===== src/rtl/median_to_bram_writer_controller_pkg.sv =====
// ---------------------------------------------------------------------------
// median_pkg
// Shared definitions for the median filter datapath: the writer FSM state
// encoding, default image geometry shared with the read controller and the
// median core, and a width helper that never returns zero.
// ---------------------------------------------------------------------------
package median_pkg;

    localparam int DEF_DATA_W = 8;
    localparam int DEF_IMG_W  = 64;
    localparam int DEF_IMG_H  = 64;

    typedef enum logic [1:0] {
        IDLE  = 2'd0,
        WRITE = 2'd1,
        DONE  = 2'd2
    } wr_state_e;

    // Counter width for a range of n values; a 1-deep dimension still gets a
    // 1-bit port so the vectors stay legal.
    function automatic int cnt_w(input int n);
        return (n > 1) ? $clog2(n) : 1;
    endfunction

endpackage


===== src/rtl/median_to_bram_writer_controller_if.sv =====
// ---------------------------------------------------------------------------
// median_to_bram_writer_controller_if
// Bundles the median-result input, the output BRAM write port and the
// status outputs of the writer controller.
//   slave  : the controller (consumes start/valid/data, drives BRAM + status)
//   master : the producer/observer side (drives start/valid/data)
// ---------------------------------------------------------------------------
interface median_to_bram_writer_controller_if
    import median_pkg::*;
#(
    parameter int DATA_W = DEF_DATA_W,
    parameter int IMG_W  = DEF_IMG_W,
    parameter int IMG_H  = DEF_IMG_H,
    parameter int ADDR_W = $clog2(IMG_W * IMG_H)
);
    localparam int ROW_W = cnt_w(IMG_H);
    localparam int COL_W = cnt_w(IMG_W);

    logic              i_start;
    logic              i_valid;
    logic [DATA_W-1:0] i_data;
    logic              o_bram_we;
    logic [ADDR_W-1:0] o_bram_addr;
    logic [DATA_W-1:0] o_bram_wdata;
    logic [ROW_W-1:0]  o_row;
    logic [COL_W-1:0]  o_col;
    logic              o_done;
    logic              o_err;
    logic [1:0]        o_state;

    modport slave (
        input  i_start, i_valid, i_data,
        output o_bram_we, o_bram_addr, o_bram_wdata,
        output o_row, o_col, o_done, o_err, o_state
    );

    modport master (
        output i_start, i_valid, i_data,
        input  o_bram_we, o_bram_addr, o_bram_wdata,
        input  o_row, o_col, o_done, o_err, o_state
    );

endinterface


===== src/rtl/median_wr_addr_gen.sv =====
// ---------------------------------------------------------------------------
// median_wr_addr_gen
// Raster-order write position: linear address plus row/column counters.
//   i_clk, i_rst : clock, asynchronous active-high reset
//   i_clear      : force all counters to 0 (start of frame)
//   i_advance    : step to the next pixel; wraps to 0 after the last one
//   o_addr/o_row/o_col : position of the next pixel to be written
//   o_last       : current position is the final pixel of the frame
// ---------------------------------------------------------------------------
module median_wr_addr_gen
    import median_pkg::*;
#(
    parameter int IMG_W  = DEF_IMG_W,
    parameter int IMG_H  = DEF_IMG_H,
    parameter int ADDR_W = $clog2(IMG_W * IMG_H),
    parameter int ROW_W  = cnt_w(IMG_H),
    parameter int COL_W  = cnt_w(IMG_W)
) (
    input  logic              i_clk,
    input  logic              i_rst,
    input  logic              i_clear,
    input  logic              i_advance,
    output logic [ADDR_W-1:0] o_addr,
    output logic [ROW_W-1:0]  o_row,
    output logic [COL_W-1:0]  o_col,
    output logic              o_last
);
    localparam logic [ADDR_W-1:0] LAST_ADDR = ADDR_W'(IMG_W * IMG_H - 1);
    localparam logic [COL_W-1:0]  LAST_COL  = COL_W'(IMG_W - 1);

    logic [ADDR_W-1:0] addr_q, addr_d;
    logic [ROW_W-1:0]  row_q, row_d;
    logic [COL_W-1:0]  col_q, col_d;

    assign o_last = (addr_q == LAST_ADDR);

    always_comb begin
        addr_d = addr_q;
        row_d  = row_q;
        col_d  = col_q;
        if (i_clear || (i_advance && o_last)) begin
            // Explicit wrap: the address never relies on natural overflow,
            // which matters when IMG_W*IMG_H is not a power of two.
            addr_d = '0;
            row_d  = '0;
            col_d  = '0;
        end else if (i_advance) begin
            addr_d = addr_q + 1'b1;
            if (col_q == LAST_COL) begin
                col_d = '0;
                row_d = row_q + 1'b1;
            end else begin
                col_d = col_q + 1'b1;
            end
        end
    end

    always_ff @(posedge i_clk or posedge i_rst) begin
        if (i_rst) begin
            addr_q <= '0;
            row_q  <= '0;
            col_q  <= '0;
        end else begin
            addr_q <= addr_d;
            row_q  <= row_d;
            col_q  <= col_d;
        end
    end

    assign o_addr = addr_q;
    assign o_row  = row_q;
    assign o_col  = col_q;

endmodule


===== src/rtl/median_to_bram_writer_controller.sv =====
// ---------------------------------------------------------------------------
// median_to_bram_writer_controller
// Captures one median result per i_valid pulse and writes it, in raster
// order, into the output BRAM; flags frame completion and dropped results.
//   i_clk, i_rst : clock, asynchronous active-high reset
//   bus (slave)  : i_start/i_valid/i_data in; BRAM write port
//                  (o_bram_we/addr/wdata), o_row/o_col (next pixel),
//                  o_done (level), o_err (sticky drop flag), o_state
// ---------------------------------------------------------------------------
module median_to_bram_writer_controller
    import median_pkg::*;
#(
    parameter int DATA_W = DEF_DATA_W,
    parameter int IMG_W  = DEF_IMG_W,
    parameter int IMG_H  = DEF_IMG_H,
    parameter int ADDR_W = $clog2(IMG_W * IMG_H)
) (
    input  logic i_clk,
    input  logic i_rst,
    median_to_bram_writer_controller_if.slave bus
);
    localparam int ROW_W = cnt_w(IMG_H);
    localparam int COL_W = cnt_w(IMG_W);

    wr_state_e         state_q, state_d;
    logic              we_q, we_d;
    logic [ADDR_W-1:0] waddr_q, waddr_d;
    logic [DATA_W-1:0] wdata_q, wdata_d;
    logic              err_q, err_d;

    logic              clear, accept, drop;
    logic [ADDR_W-1:0] cnt_addr;
    logic [ROW_W-1:0]  cnt_row;
    logic [COL_W-1:0]  cnt_col;
    logic              cnt_last;

    median_wr_addr_gen #(
        .IMG_W  (IMG_W),
        .IMG_H  (IMG_H),
        .ADDR_W (ADDR_W),
        .ROW_W  (ROW_W),
        .COL_W  (COL_W)
    ) u_addr_gen (
        .i_clk     (i_clk),
        .i_rst     (i_rst),
        .i_clear   (clear),
        .i_advance (accept),
        .o_addr    (cnt_addr),
        .o_row     (cnt_row),
        .o_col     (cnt_col),
        .o_last    (cnt_last)
    );

    // State register
    always_ff @(posedge i_clk or posedge i_rst) begin
        if (i_rst) state_q <= IDLE;
        else       state_q <= state_d;
    end

    // Next-state logic; start is deliberately ignored while writing.
    always_comb begin
        state_d = state_q;
        case (state_q)
            IDLE:    if (bus.i_start) state_d = WRITE;
            WRITE:   if (bus.i_valid && cnt_last) state_d = DONE;
            DONE:    if (bus.i_start) state_d = WRITE;
            default: state_d = IDLE;
        endcase
    end

    // Output/datapath control
    always_comb begin
        clear   = ((state_q == IDLE) || (state_q == DONE)) && bus.i_start;
        accept  = (state_q == WRITE) && bus.i_valid;
        drop    = (state_q != WRITE) && bus.i_valid;
        we_d    = accept;
        wdata_d = accept ? bus.i_data : wdata_q;
        waddr_d = accept ? cnt_addr : waddr_q;
        // A start clears the flag, but a result arriving with that same
        // start is still dropped and must be reported.
        err_d   = clear ? drop : (err_q | drop);
    end

    always_ff @(posedge i_clk or posedge i_rst) begin
        if (i_rst) begin
            we_q    <= 1'b0;
            waddr_q <= '0;
            wdata_q <= '0;
            err_q   <= 1'b0;
        end else begin
            we_q    <= we_d;
            waddr_q <= waddr_d;
            wdata_q <= wdata_d;
            err_q   <= err_d;
        end
    end

    // The counters have already moved on by the time we is high, so the
    // BRAM address comes from the registered copy during a write.
    assign bus.o_bram_we    = we_q;
    assign bus.o_bram_addr  = we_q ? waddr_q : cnt_addr;
    assign bus.o_bram_wdata = wdata_q;
    assign bus.o_row        = cnt_row;
    assign bus.o_col        = cnt_col;
    assign bus.o_done       = (state_q == DONE);
    assign bus.o_err        = err_q;
    assign bus.o_state      = state_q;

endmodule


===== src/flat_wrapper.sv =====
// flat-port wrapper written by rule: the top's interface ports become plain ports
module median_to_bram_writer_controller_flat import median_pkg::*;
#(
    parameter int DATA_W = DEF_DATA_W,
    parameter int IMG_W  = DEF_IMG_W,
    parameter int IMG_H  = DEF_IMG_H,
    parameter int ADDR_W = $clog2(IMG_W * IMG_H)
)
  (i_clk, i_rst, bus_i_start, bus_i_valid, bus_i_data, bus_o_bram_we, bus_o_bram_addr, bus_o_bram_wdata, bus_o_row, bus_o_col, bus_o_done, bus_o_err, bus_o_state);
  median_to_bram_writer_controller_if #(.DATA_W(DATA_W), .IMG_W(IMG_W), .IMG_H(IMG_H), .ADDR_W(ADDR_W)) bus_i ();
  input  logic i_clk;
  input  logic i_rst;
  input wire logic [$bits(bus_i.i_start)-1:0] bus_i_start;
  input wire logic [$bits(bus_i.i_valid)-1:0] bus_i_valid;
  input wire logic [$bits(bus_i.i_data)-1:0] bus_i_data;
  output wire logic [$bits(bus_i.o_bram_we)-1:0] bus_o_bram_we;
  output wire logic [$bits(bus_i.o_bram_addr)-1:0] bus_o_bram_addr;
  output wire logic [$bits(bus_i.o_bram_wdata)-1:0] bus_o_bram_wdata;
  output wire logic [$bits(bus_i.o_row)-1:0] bus_o_row;
  output wire logic [$bits(bus_i.o_col)-1:0] bus_o_col;
  output wire logic [$bits(bus_i.o_done)-1:0] bus_o_done;
  output wire logic [$bits(bus_i.o_err)-1:0] bus_o_err;
  output wire logic [$bits(bus_i.o_state)-1:0] bus_o_state;
  assign bus_i.i_start = bus_i_start;
  assign bus_i.i_valid = bus_i_valid;
  assign bus_i.i_data = bus_i_data;
  assign bus_o_bram_we = bus_i.o_bram_we;
  assign bus_o_bram_addr = bus_i.o_bram_addr;
  assign bus_o_bram_wdata = bus_i.o_bram_wdata;
  assign bus_o_row = bus_i.o_row;
  assign bus_o_col = bus_i.o_col;
  assign bus_o_done = bus_i.o_done;
  assign bus_o_err = bus_i.o_err;
  assign bus_o_state = bus_i.o_state;
  median_to_bram_writer_controller #(.DATA_W(DATA_W), .IMG_W(IMG_W), .IMG_H(IMG_H), .ADDR_W(ADDR_W)) u_core (.i_clk(i_clk), .i_rst(i_rst), .bus(bus_i));
endmodule

===== config.mk =====
export PLATFORM = asap7
export DESIGN_NAME = median_to_bram_writer_controller_flat
export DESIGN_NICKNAME = d
export VERILOG_FILES = /design/src/rtl/median_to_bram_writer_controller_pkg.sv /design/src/rtl/median_to_bram_writer_controller_if.sv /design/src/rtl/median_wr_addr_gen.sv /design/src/rtl/median_to_bram_writer_controller.sv /design/src/flat_wrapper.sv
export SDC_FILE = /design/constraint.sdc
export NUM_CORES = 1
export LEC_CHECK = 0
export BUFFER_PORTS_ARGS = -buffer_cell BUFx2_ASAP7_75t_R
export CAP_MARGIN = 0
export CELL_PAD_IN_SITES_DETAIL_PLACEMENT = 0
export CELL_PAD_IN_SITES_GLOBAL_PLACEMENT = 2
export CORE_MARGIN = 0.75
export CORE_UTILIZATION = 38
export CORNER = TC
export DETAILED_ROUTE_END_ITERATION = 10
export GPL_TIMING_DRIVEN = 1
export PLACE_DENSITY_LB_ADDON = 0.1
export SLEW_MARGIN = 20
export SYNTH_ARGS = -nofsm -noshare
export SYNTH_HDL_FRONTEND = slang
export SYNTH_SLANG_ARGS = --single-unit
export TNS_END_PERCENT = 20

===== constraint.sdc =====
# times in ps, capacitances in fF
create_clock -name i_clk -period 490 [get_ports i_clk]
set_clock_uncertainty 20 [all_clocks]
set_input_delay 49 -clock i_clk [delete_from_list [all_inputs] [get_ports i_clk]]
set_output_delay 49 -clock i_clk [all_outputs]
set_load 1 [all_outputs]

==> results.toml, run 1 <==
[detailed_routing]
drt_iter0_drc = 61
via_per_inst = 6.278
drt-total-wl_microns = 710
drt_first_pass_iters = 2
wl_per_cell_microns = 1.644
vias = 2712
ant_nets = 0
drc = 0

[worst_setup_path]
cp-start-kind = "flop"
r2r-start = "u_core.u_addr_gen.o_addr[0]$_DFFE_PP0P_"
rrSetupSlack_ps = 188
reg2reg_to = "u_core.u_addr_gen.o_col[5]$_DFFE_PP0P_"
required_ps = 421
end_kind = "primary output"
path_max_fanout = 22
worstPathArrival_ps = 300
path_class = "flop to primary output"
rr_worst_depth = 4

[logic_synthesis]
synth_compound_gate_area_share_pct = 22.40
syn_inst = 259
yosysSeqAreaShare_pct = 48.86
synthAdderAreaFrac_pct = 0
synth.avg_cell_area_sq_um = 0.1438
yosysTopAreaCell = "DFFASRHQNx1"
yosys_warnings = 1
synth_cell_types = 34
synth_area_sq_um = 37.24
ys_seq_elements = 48
synth_comb_area_leader = "compound AO/OA/AOI/OAI gates"
synth_simple_gate_area_share_pct = 20.71
synth_top_area_share_pct = 48.86
yosys-top-cells-area = "DFFASRHQNx1 49%, OA21x2 7.7%, NAND2x1 4.5%, INVx1 4.3%, AND2x2 3.1%"
synthXorXnorAreaFrac_pct = 0

[clock_tree]
htreeDepth = 2
cts_made_buffers = 5
root_buffer = "BUFx2"
cts_sinks = 48
clk_latency_ps = 57
clk_pin_slew_ps = 44
cts_tree = "done"
clock_path_buffers = 2

[global_route]
grt_max_degree = 49
grt_usage_pct = 7.137
gr-total-overflow = 0
grt_pass1_vias = 2636
grt_pass1_wl_microns = 1179

[place]
place_area_sq_um = 43.87
post-place-ws_ps = 189.7
gp_congestion = 0.5242
port_buffers = 48
dp_hpwl_microns = 492.3

[layout]
final_cell_mix = "63 x BUFx2, 48 x DFFASRHQNx1, 48 x TIEHIx1"
syn2layout_area_growth_pct = 21.89
seq_area_sq_um = 18.20
drive_gt1_share_pct = 37.78
fill_cells = 554
n_antenna_cell = 0
multi_input_area_sq_um = 16.05
stdcell_area_sq_um = 45.39
nNetsFinal = 371
final_common_cell = "BUFx2"

[power_and_ir_drop]
ir_drop_mv = 1.898
leakagePower_uw = 0.02985
power_density_mw_per_mm2 = 6653

[die]
start_util_pct = 38.77
dieArea_sq_um = 129.9
core_area_sq_um = 96.05
die_height_microns = 11.40
ios = 49
num_rows = 36
die_x_microns = 11.40

[run_status]
status = "completed"

[sta]
setup_viol_count_final = 0
finalCritPeriodShare_pct = 75.21
maxSlewViolCount = 0
grt_setup_unrepaired = "no"
fmax_mhz = 2714
worst_pin_slew_ps = 215.3
hold_viol_final = 0
min_period_ps = 368.5
setup_ws_ps = 121.5
fin_tns_setup_ps = 0
relSlewSlack_pct = 32.72

[hold_path]
holdPathStages = 4
holdPathEnd = "u_core.bus.o_state[1]$_DFFE_PP0P_"
hp-class = "primary input to flop"
min_from = "bus_i_start"

[flow_run]
drv_cap = 0
==> synthesized netlist by cell type <==
cell and number:
TIEHIx1 1, AND4x1 3, AND2x2 13, OR2x2 13, AOI22x1 1, OR3x1 12, OR4x1 5, OR4x2 1
OR3x2 1, DFFASRHQNx1 48, AND2x4 1, NOR2x1 3, OR5x1 1, AO32x1 6, AO22x1 1, BUFx6f 2
AO31x2 1, OAI21x1 6, INVx4 1, AOI211x1 2, INVx1 37, NAND2x1 19, OA211x2 6, AND5x1 2
BUFx2 9, AO221x1 2, INVx2 2, OA21x2 28, AOI21x1 9, NOR3x1 2, AO21x1 11, OA31x2 1
BUFx3 2, AND3x1 7
==> power breakdown <==
part           internal (uW)  total [uW]  switching (uW)  leakage [uW]
sequential               118         141            22.9       0.00796
clock                   25.0        62.3            37.3      0.000895
combinational           51.6        98.7            47.0        0.0210
total                    195         302             107        0.0299
==> stage by stage <==
stage	power [uW]	utilization (%)	std cells	hold WS, ps
finish	302.0	47.25	432	11.71
global route	316.0	47.25	432	9.452
CTS	304.9	47.25	432	10.04
detailed placement	243.2	45.67	414	38.98
global placement	242.8	45.67	414	38.75
floorplan	218.2	-	306	36.80
==> worst max-delay path by stage <==
stage	startpoint	end	slack, ps	cells past startpoint
after global placement	u_core.bus.o_bram_we$_DFF_PP0_	bus_o_bram_addr[10]	191	4
after CTS	u_core.bus.o_bram_we$_DFF_PP0_	bus_o_bram_addr[10]	119	4
final	u_core.bus.o_bram_we$_DFF_PP0_	bus_o_bram_addr[9]	121	3
after floorplan	u_core.u_addr_gen.o_addr[1]$_DFFE_PP0P_	u_core.bus.o_state[0]$_DFFE_PP0P_	220	5
after detailed placement	u_core.bus.o_bram_we$_DFF_PP0_	bus_o_bram_addr[10]	190	4
after global routing	u_core.bus.o_bram_we$_DFF_PP0_	bus_o_bram_addr[9]	104	3
==> cell families after synthesis <==
| logic type | after synthesis |
|---|---|
| and+or+nand+nor | 83 |
| AOI/OAI and AO/OA | 74 |
| buffers and inverters | 53 |
| DFF | 48 |
| other | 1 |
==> repair_timing <==
item	in CTS	in global routing
setup buffers	0	0
hold endpoints to repair	10	0
resized for setup	0	0
hold buffers	10	0
setup endpoints to repair	0	0
==> worst max-delay path: stages (launching register included) <==
cell	delay, ps
DFFASRHQNx1	75
INVx1	94
OA21x2	50
BUFx2	19
==> metal layers <==
layer | GRT usage, % | vias to the layer above | wire length [microns]
M4 | 2.237 | 31 | 38
M3 | 14.28 | 94 | 349
M6 | 0 | 0 | 0
M5 | 2.023 | 0 | 21
M7 | 0 | - | 0
M1 | - | 1025 | -
M2 | 16.29 | 1562 | 301
==> cell type report <==
cell class	count	area share [%]
Tap cell	72	4.626
Clock inverter	1	0.1606
Sequential cell	48	40.09
Clock buffer	7	1.574
Inverter	40	4.048
Multi-Input combinational cell	157	35.37
Timing Repair Buffer	59	9.509
Tie cell	48	4.626
==> registers in the layout, indices dropped and copies added (netlist names) <==
register                  flops
u_core.u_addr_gen.o_addr     12
u_core.waddr_q               12
u_core.bus.o_bram_wdata       8
u_core.u_addr_gen.o_col       6
u_core.u_addr_gen.o_row       6
u_core.bus.o_state            2
u_core.bus.o_bram_we          1
u_core.bus.o_err              1
Note: power is estimated with default switching activity, not from simulation.
==> run 2, diff against run 1 <==
- clock period: 490 -> 375 ps (I/O delays scaled with it)
==> run 2 against run 1 <==
  * Sequential power increased by 31%
  * Combinational power increased by 31%
  * Clock power increased by 18%
  * Design area increased by 0.13%
  * Setup slack got worse by 72 ps
  * Utilization increased by 0.061 points
  * Via count decreased by 1.6%
  * Global-route usage decreased by 0.066 points
==> results.toml, run 2 (synthesized netlist as in run 1, its figures left out) <==
[global_route]
gr-total-overflow = 0
grt_pass1_vias = 2544
grt_usage_pct = 7.071
grt_max_degree = 49
grt_pass1_wl_microns = 1166

[power_and_ir_drop]
power_density_mw_per_mm2 = 8527
finalPower_uw = 387.5
leakagePower_uw = 0.02998
ir_drop_mv = 2.394

[worst_setup_path]
reg2reg_to = "u_core.bus.o_state[0]$_DFFE_PP0P_"
path_max_fanout = 16
rr_worst_depth = 4
path_class = "flop to primary output"
cp-start-kind = "flop"
worstSetupStartpoint = "u_core.bus.o_bram_we$_DFF_PP0_"
critPathSlowestCell = "DFFASRHQNx1"
cp-endpoint = "bus_o_bram_addr[10]"
worstPathArrival_ps = 268
max_stage_delay_ps = 74
required_ps = 318
cp.depth = 5
crit_chain = "INVx1, BUFx6f, NAND2x1, OA21x2, BUFx2"
r2r-start = "u_core.u_addr_gen.o_addr[1]$_DFFE_PP0P_"
end_kind = "primary output"
critPathBufInv = 3
crit_family = "buffers and inverters"
rrSetupSlack_ps = 72

[clock_tree]
root_buffer = "BUFx2"
htreeDepth = 2
cts_tree = "done"
cts_sinks = 48
cts_setup_buffers = 0
clock_path_buffers = 2
clk_latency_ps = 56
cts_made_buffers = 5
clk_pin_slew_ps = 40

[layout]
nNetsFinal = 372
multi_input_area_sq_um = 16.05
final_cell_mix = "64 x BUFx2, 48 x DFFASRHQNx1, 48 x TIEHIx1"
layout.cells.non_filler = 432
final_common_cell = "BUFx2"
fill_cells = 547
n_antenna_cell = 0
stdcell_area_sq_um = 45.45
syn2layout_area_growth_pct = 22.05
seq_area_sq_um = 18.20
drive_gt1_share_pct = 37.78

[die]
num_rows = 36
dieArea_sq_um = 129.9
die_height_microns = 11.40
core_area_sq_um = 96.05
die_x_microns = 11.40
ios = 49
start_util_pct = 38.77

[detailed_routing]
vias = 2668
ant_nets = 0
drt-total-wl_microns = 694
wl_m2_microns = 296
wl_per_cell_microns = 1.606
top_layer = "M5"
wl_m3_microns = 336
drt_first_pass_iters = 2
via_per_inst = 6.176
drt_iter0_drc = 62
m4_length_microns = 41
drc = 0

[sta]
min_period_ps = 325.6
worst_pin_slew_ps = 216.4
finalCritPeriodShare_pct = 86.83
hold_viol_final = 0
relSlewSlack_pct = 32.39
fin_tns_setup_ps = 0
maxSlewViolCount = 0
grt_setup_unrepaired = "no"
fmax_mhz = 3071
setup_viol_count_final = 0

[place]
place_area_sq_um = 44.08
dp_cells = 415
dp_hpwl_microns = 491.9
gp_congestion = 0.5292
port_buffers = 48

[flow_run]
drv_cap = 0

[hold_path]
hp-class = "primary input to flop"

[run_status]
status = "completed"
-- run 2: cell type report --
type                            count  share of cell area [%]
Tie cell                           48                   4.620
Sequential cell                    48                   40.04
Multi-Input combinational cell    157                   35.32
Clock buffer                        7                   1.412
Tap cell                           72                   4.620
Timing Repair Buffer               60                   9.945
Inverter                           40                   4.042
-- run 2: layer usage --
layer / up-vias / GRT usage [%]
M7: - / 0
M3: 101 / 13.77
M6: 0 / 0
M2: 1511 / 16.79
M4: 30 / 1.950
M5: 0 / 2.089
M1: 1026 / -
-- run 2: timing repair --
item	4_1_cts	5_1_grt
endpoints found under the hold margin	10	0
hold buffers	10	0
gates resized for setup	0	0
-- run 2: where the power goes --
group          total (uW)  internal [uW]  switching [uW]
logic                 129           68.2            61.0
registers             185            154            30.3
clock network        73.6           27.5            46.2
total                 388            250             137
-- run 2: metrics by stage --
stage / util [%] / hold WS [ps] / worst slack, ps
final: 47.31 / 2.716 / 49.39
after global routing: 47.31 / 0.1675 / 32.56
after CTS: 47.31 / 0.7811 / 47.60
after detailed placement: 45.89 / 39.73 / 76.98
after global placement: 45.89 / 38.51 / 81.13
after floorplan: - / 32.35 / 104.9
-- run 2: worst min path at each step --
stage | startpoint | endpoint | cells past startpoint
2_1_floorplan | bus_i_valid | u_core.bus.o_err$_DFF_PP0_ | 2
3_3_place_gp | u_core.waddr_q[10]$_DFFE_PP0P_ | u_core.waddr_q[10]$_DFFE_PP0P_ | 1
3_5_place_dp | u_core.waddr_q[10]$_DFFE_PP0P_ | u_core.waddr_q[10]$_DFFE_PP0P_ | 1
4_1_cts | bus_i_start | u_core.bus.o_state[1]$_DFFE_PP0P_ | 4
5_1_grt | bus_i_start | u_core.bus.o_state[1]$_DFFE_PP0P_ | 4
6_report | bus_i_start | u_core.bus.o_state[1]$_DFFE_PP0P_ | 4
-- run 2: worst reg2reg max path: stages, from the launching register on --
cell and delay, ps:
DFFASRHQNx1 91, OR4x1 72, OR3x2 59, OA211x2 37
OR2x2 23
==> run 3, diff against run 2 <==
- REMOVE_ABC_BUFFERS: unset -> 1
==> run 3 against run 2 <==
  * Critical path depth is the same
  * Combinational power is essentially flat
  * Largest cell class unchanged
  * Clock-buffer cell count is the same
  * Sequential power is essentially flat
  * Fmax shrank 4.7%
  * Hold slack gained 0.95 ps
  * Utilization grew 0.12 points
  * Sequential cell count is the same
  * First-iteration DRC count grew 19%
  * Highest routed layer unchanged
  * Global-route usage shrank 0.26 points
  * Largest power group unchanged
==> results.toml, run 3 (synthesized netlist as in run 1, its figures left out) <==
[power_and_ir_drop]
leakagePower_uw = 0.03003
ir_drop_mv = 2.790
finalPower_uw = 391.3
switching_share_pct = 35.86
p_int_uw = 250.9
p_switching_uw = 140.3
power_density_mw_per_mm2 = 8588
p_clk_share_pct = 19.9
comb_power_share_pct = 33.1
seqPwrFrac_pct = 47.0

[worst_setup_path]
path_max_fanout = 15
max_stage_delay_ps = 75
critPathSlowestCell = "DFFASRHQNx1"
path_class = "flop to primary output"
cp-start-kind = "flop"
required_ps = 318
rr_worst_depth = 4
worstPathArrival_ps = 284
crit_chain = "INVx1, BUFx3, NAND2x1, OA21x2, BUFx2"
end_kind = "primary output"

[global_route]
grt_usage_pct = 6.815
grt_max_degree = 49
gr-total-overflow = 0
grt_pass1_wl_microns = 1145
grt_pass1_vias = 2484

[layout]
post-route-util_pct = 47.43
final_common_cell = "BUFx2"
final_cell_mix = "65 x BUFx2, 48 x DFFASRHQNx1, 48 x TIEHIx1"
syn2layout_area_growth_pct = 22.36
layout.cells.non_filler = 435
n_antenna_cell = 0
drive_gt1_share_pct = 38.29
nNetsFinal = 374

[sta]
fmax_mhz = 2928
setup_viol_count_final = 0
setup_ws_ps = 33.45
worst_pin_slew_ps = 220.0
finalCritPeriodShare_pct = 91.08
relSlewSlack_pct = 31.25
grt_setup_unrepaired = "no"
min_period_ps = 341.5
maxSlewViolCount = 0
hold_viol_final = 0
fin_tns_setup_ps = 0

[clock_tree]
root_buffer = "BUFx2"
htreeDepth = 2
cts_sinks = 48
hold_buffers = 11
ctsResizeCount = 0
cts_made_buffers = 5
clock_path_buffers = 2
clk_pin_slew_ps = 46
cts_tree = "done"
cts_setup_buffers = 0
clk_latency_ps = 57

[detailed_routing]
drt-total-wl_microns = 704
drt_first_pass_iters = 3
ant_nets = 0
drc = 0
vias = 2681
wl_per_cell_microns = 1.618
via_per_inst = 6.163
drt_iter0_drc = 74

[die]
start_util_pct = 38.77
die_x_microns = 11.40
core_area_sq_um = 96.05
die_height_microns = 11.40
ios = 49
dieArea_sq_um = 129.9
num_rows = 36

[flow_run]
drv_cap = 0

[place]
gp_congestion = 0.5194
post-place-ws_ps = 76.50
dp_cells = 416
port_buffers = 48
dp_hpwl_microns = 485.8

[hold_path]
hp-class = "primary input to asynchronous set/reset pin"

[run_status]
status = "completed"
==> run 3: through the flow <==
| step | hold WS, ps | area, sq um |
|---|---|---|
| after global placement | 38.59 | 44.05 |
| after global routing | 1.552 | 45.56 |
| after CTS | 4.364 | 45.56 |
| after floorplan | 32.35 | 38.17 |
| after detailed placement | 39.29 | 44.05 |
| final | 3.666 | 45.56 |
==> run 3: cell type report <==
cell class	instances	area, sq um
clock buffer	7	0.6415
clock inverter	1	0.07290
fill	515	50.49
inverter	40	1.837
multi-input combinational	157	16.05
sequential	48	18.20
tap	72	2.100
tie	48	2.100
timing repair buffer	62	4.564
==> run 3: worst paths after layout <==
path                                                               from                                     end  slack, ps
worst max-delay path                     u_core.bus.o_bram_we$_DFF_PP0_                     bus_o_bram_addr[10]         33
worst min-delay path                                              i_rst  u_core.bus.o_bram_wdata[4]$_DFFE_PP0P_          4
worst max register to register  u_core.u_addr_gen.o_addr[1]$_DFFE_PP0P_       u_core.bus.o_state[0]$_DFFE_PP0P_         73
worst min register to register           u_core.waddr_q[10]$_DFFE_PP0P_          u_core.waddr_q[10]$_DFFE_PP0P_         37
max in group asynchronous                                         i_rst           u_core.waddr_q[1]$_DFFE_PP0P_        283
min in group i_clk                                        bus_i_data[4]  u_core.bus.o_bram_wdata[4]$_DFFE_PP0P_          4
==> run 3: power groups by stage <==
stage / combinational (uW) / clock [uW] / sequential [uW]
5_1_grt: 138 / 84.4 / 187
6_report: 130 / 77.8 / 184
3_5_place_dp: 129 / 0 / 188
4_1_cts: 131 / 79.5 / 184
2_1_floorplan: 94.5 / 0 / 185
3_3_place_gp: 129 / 0 / 188
==> run 3: per-layer routing <==
layer  routed length [microns]  share of wire [%]  vias up  track usage (%)
M5                          20                2.8        0            1.558
M1                           -                  -     1031                -
M3                         342                 49       93            13.79
M7                           0                  0        -                0
M6                           0                  0        0                0
M4                          44                6.3       29            1.950
M2                         296                 42     1528            15.88
==> run 3: worst max-delay path, delay by kind of cell (launching register included) <==
family          cells  cell delay (ps)
compound gates      1               23
buf+inv             3              103
flops               1               75
simple gates        1               22
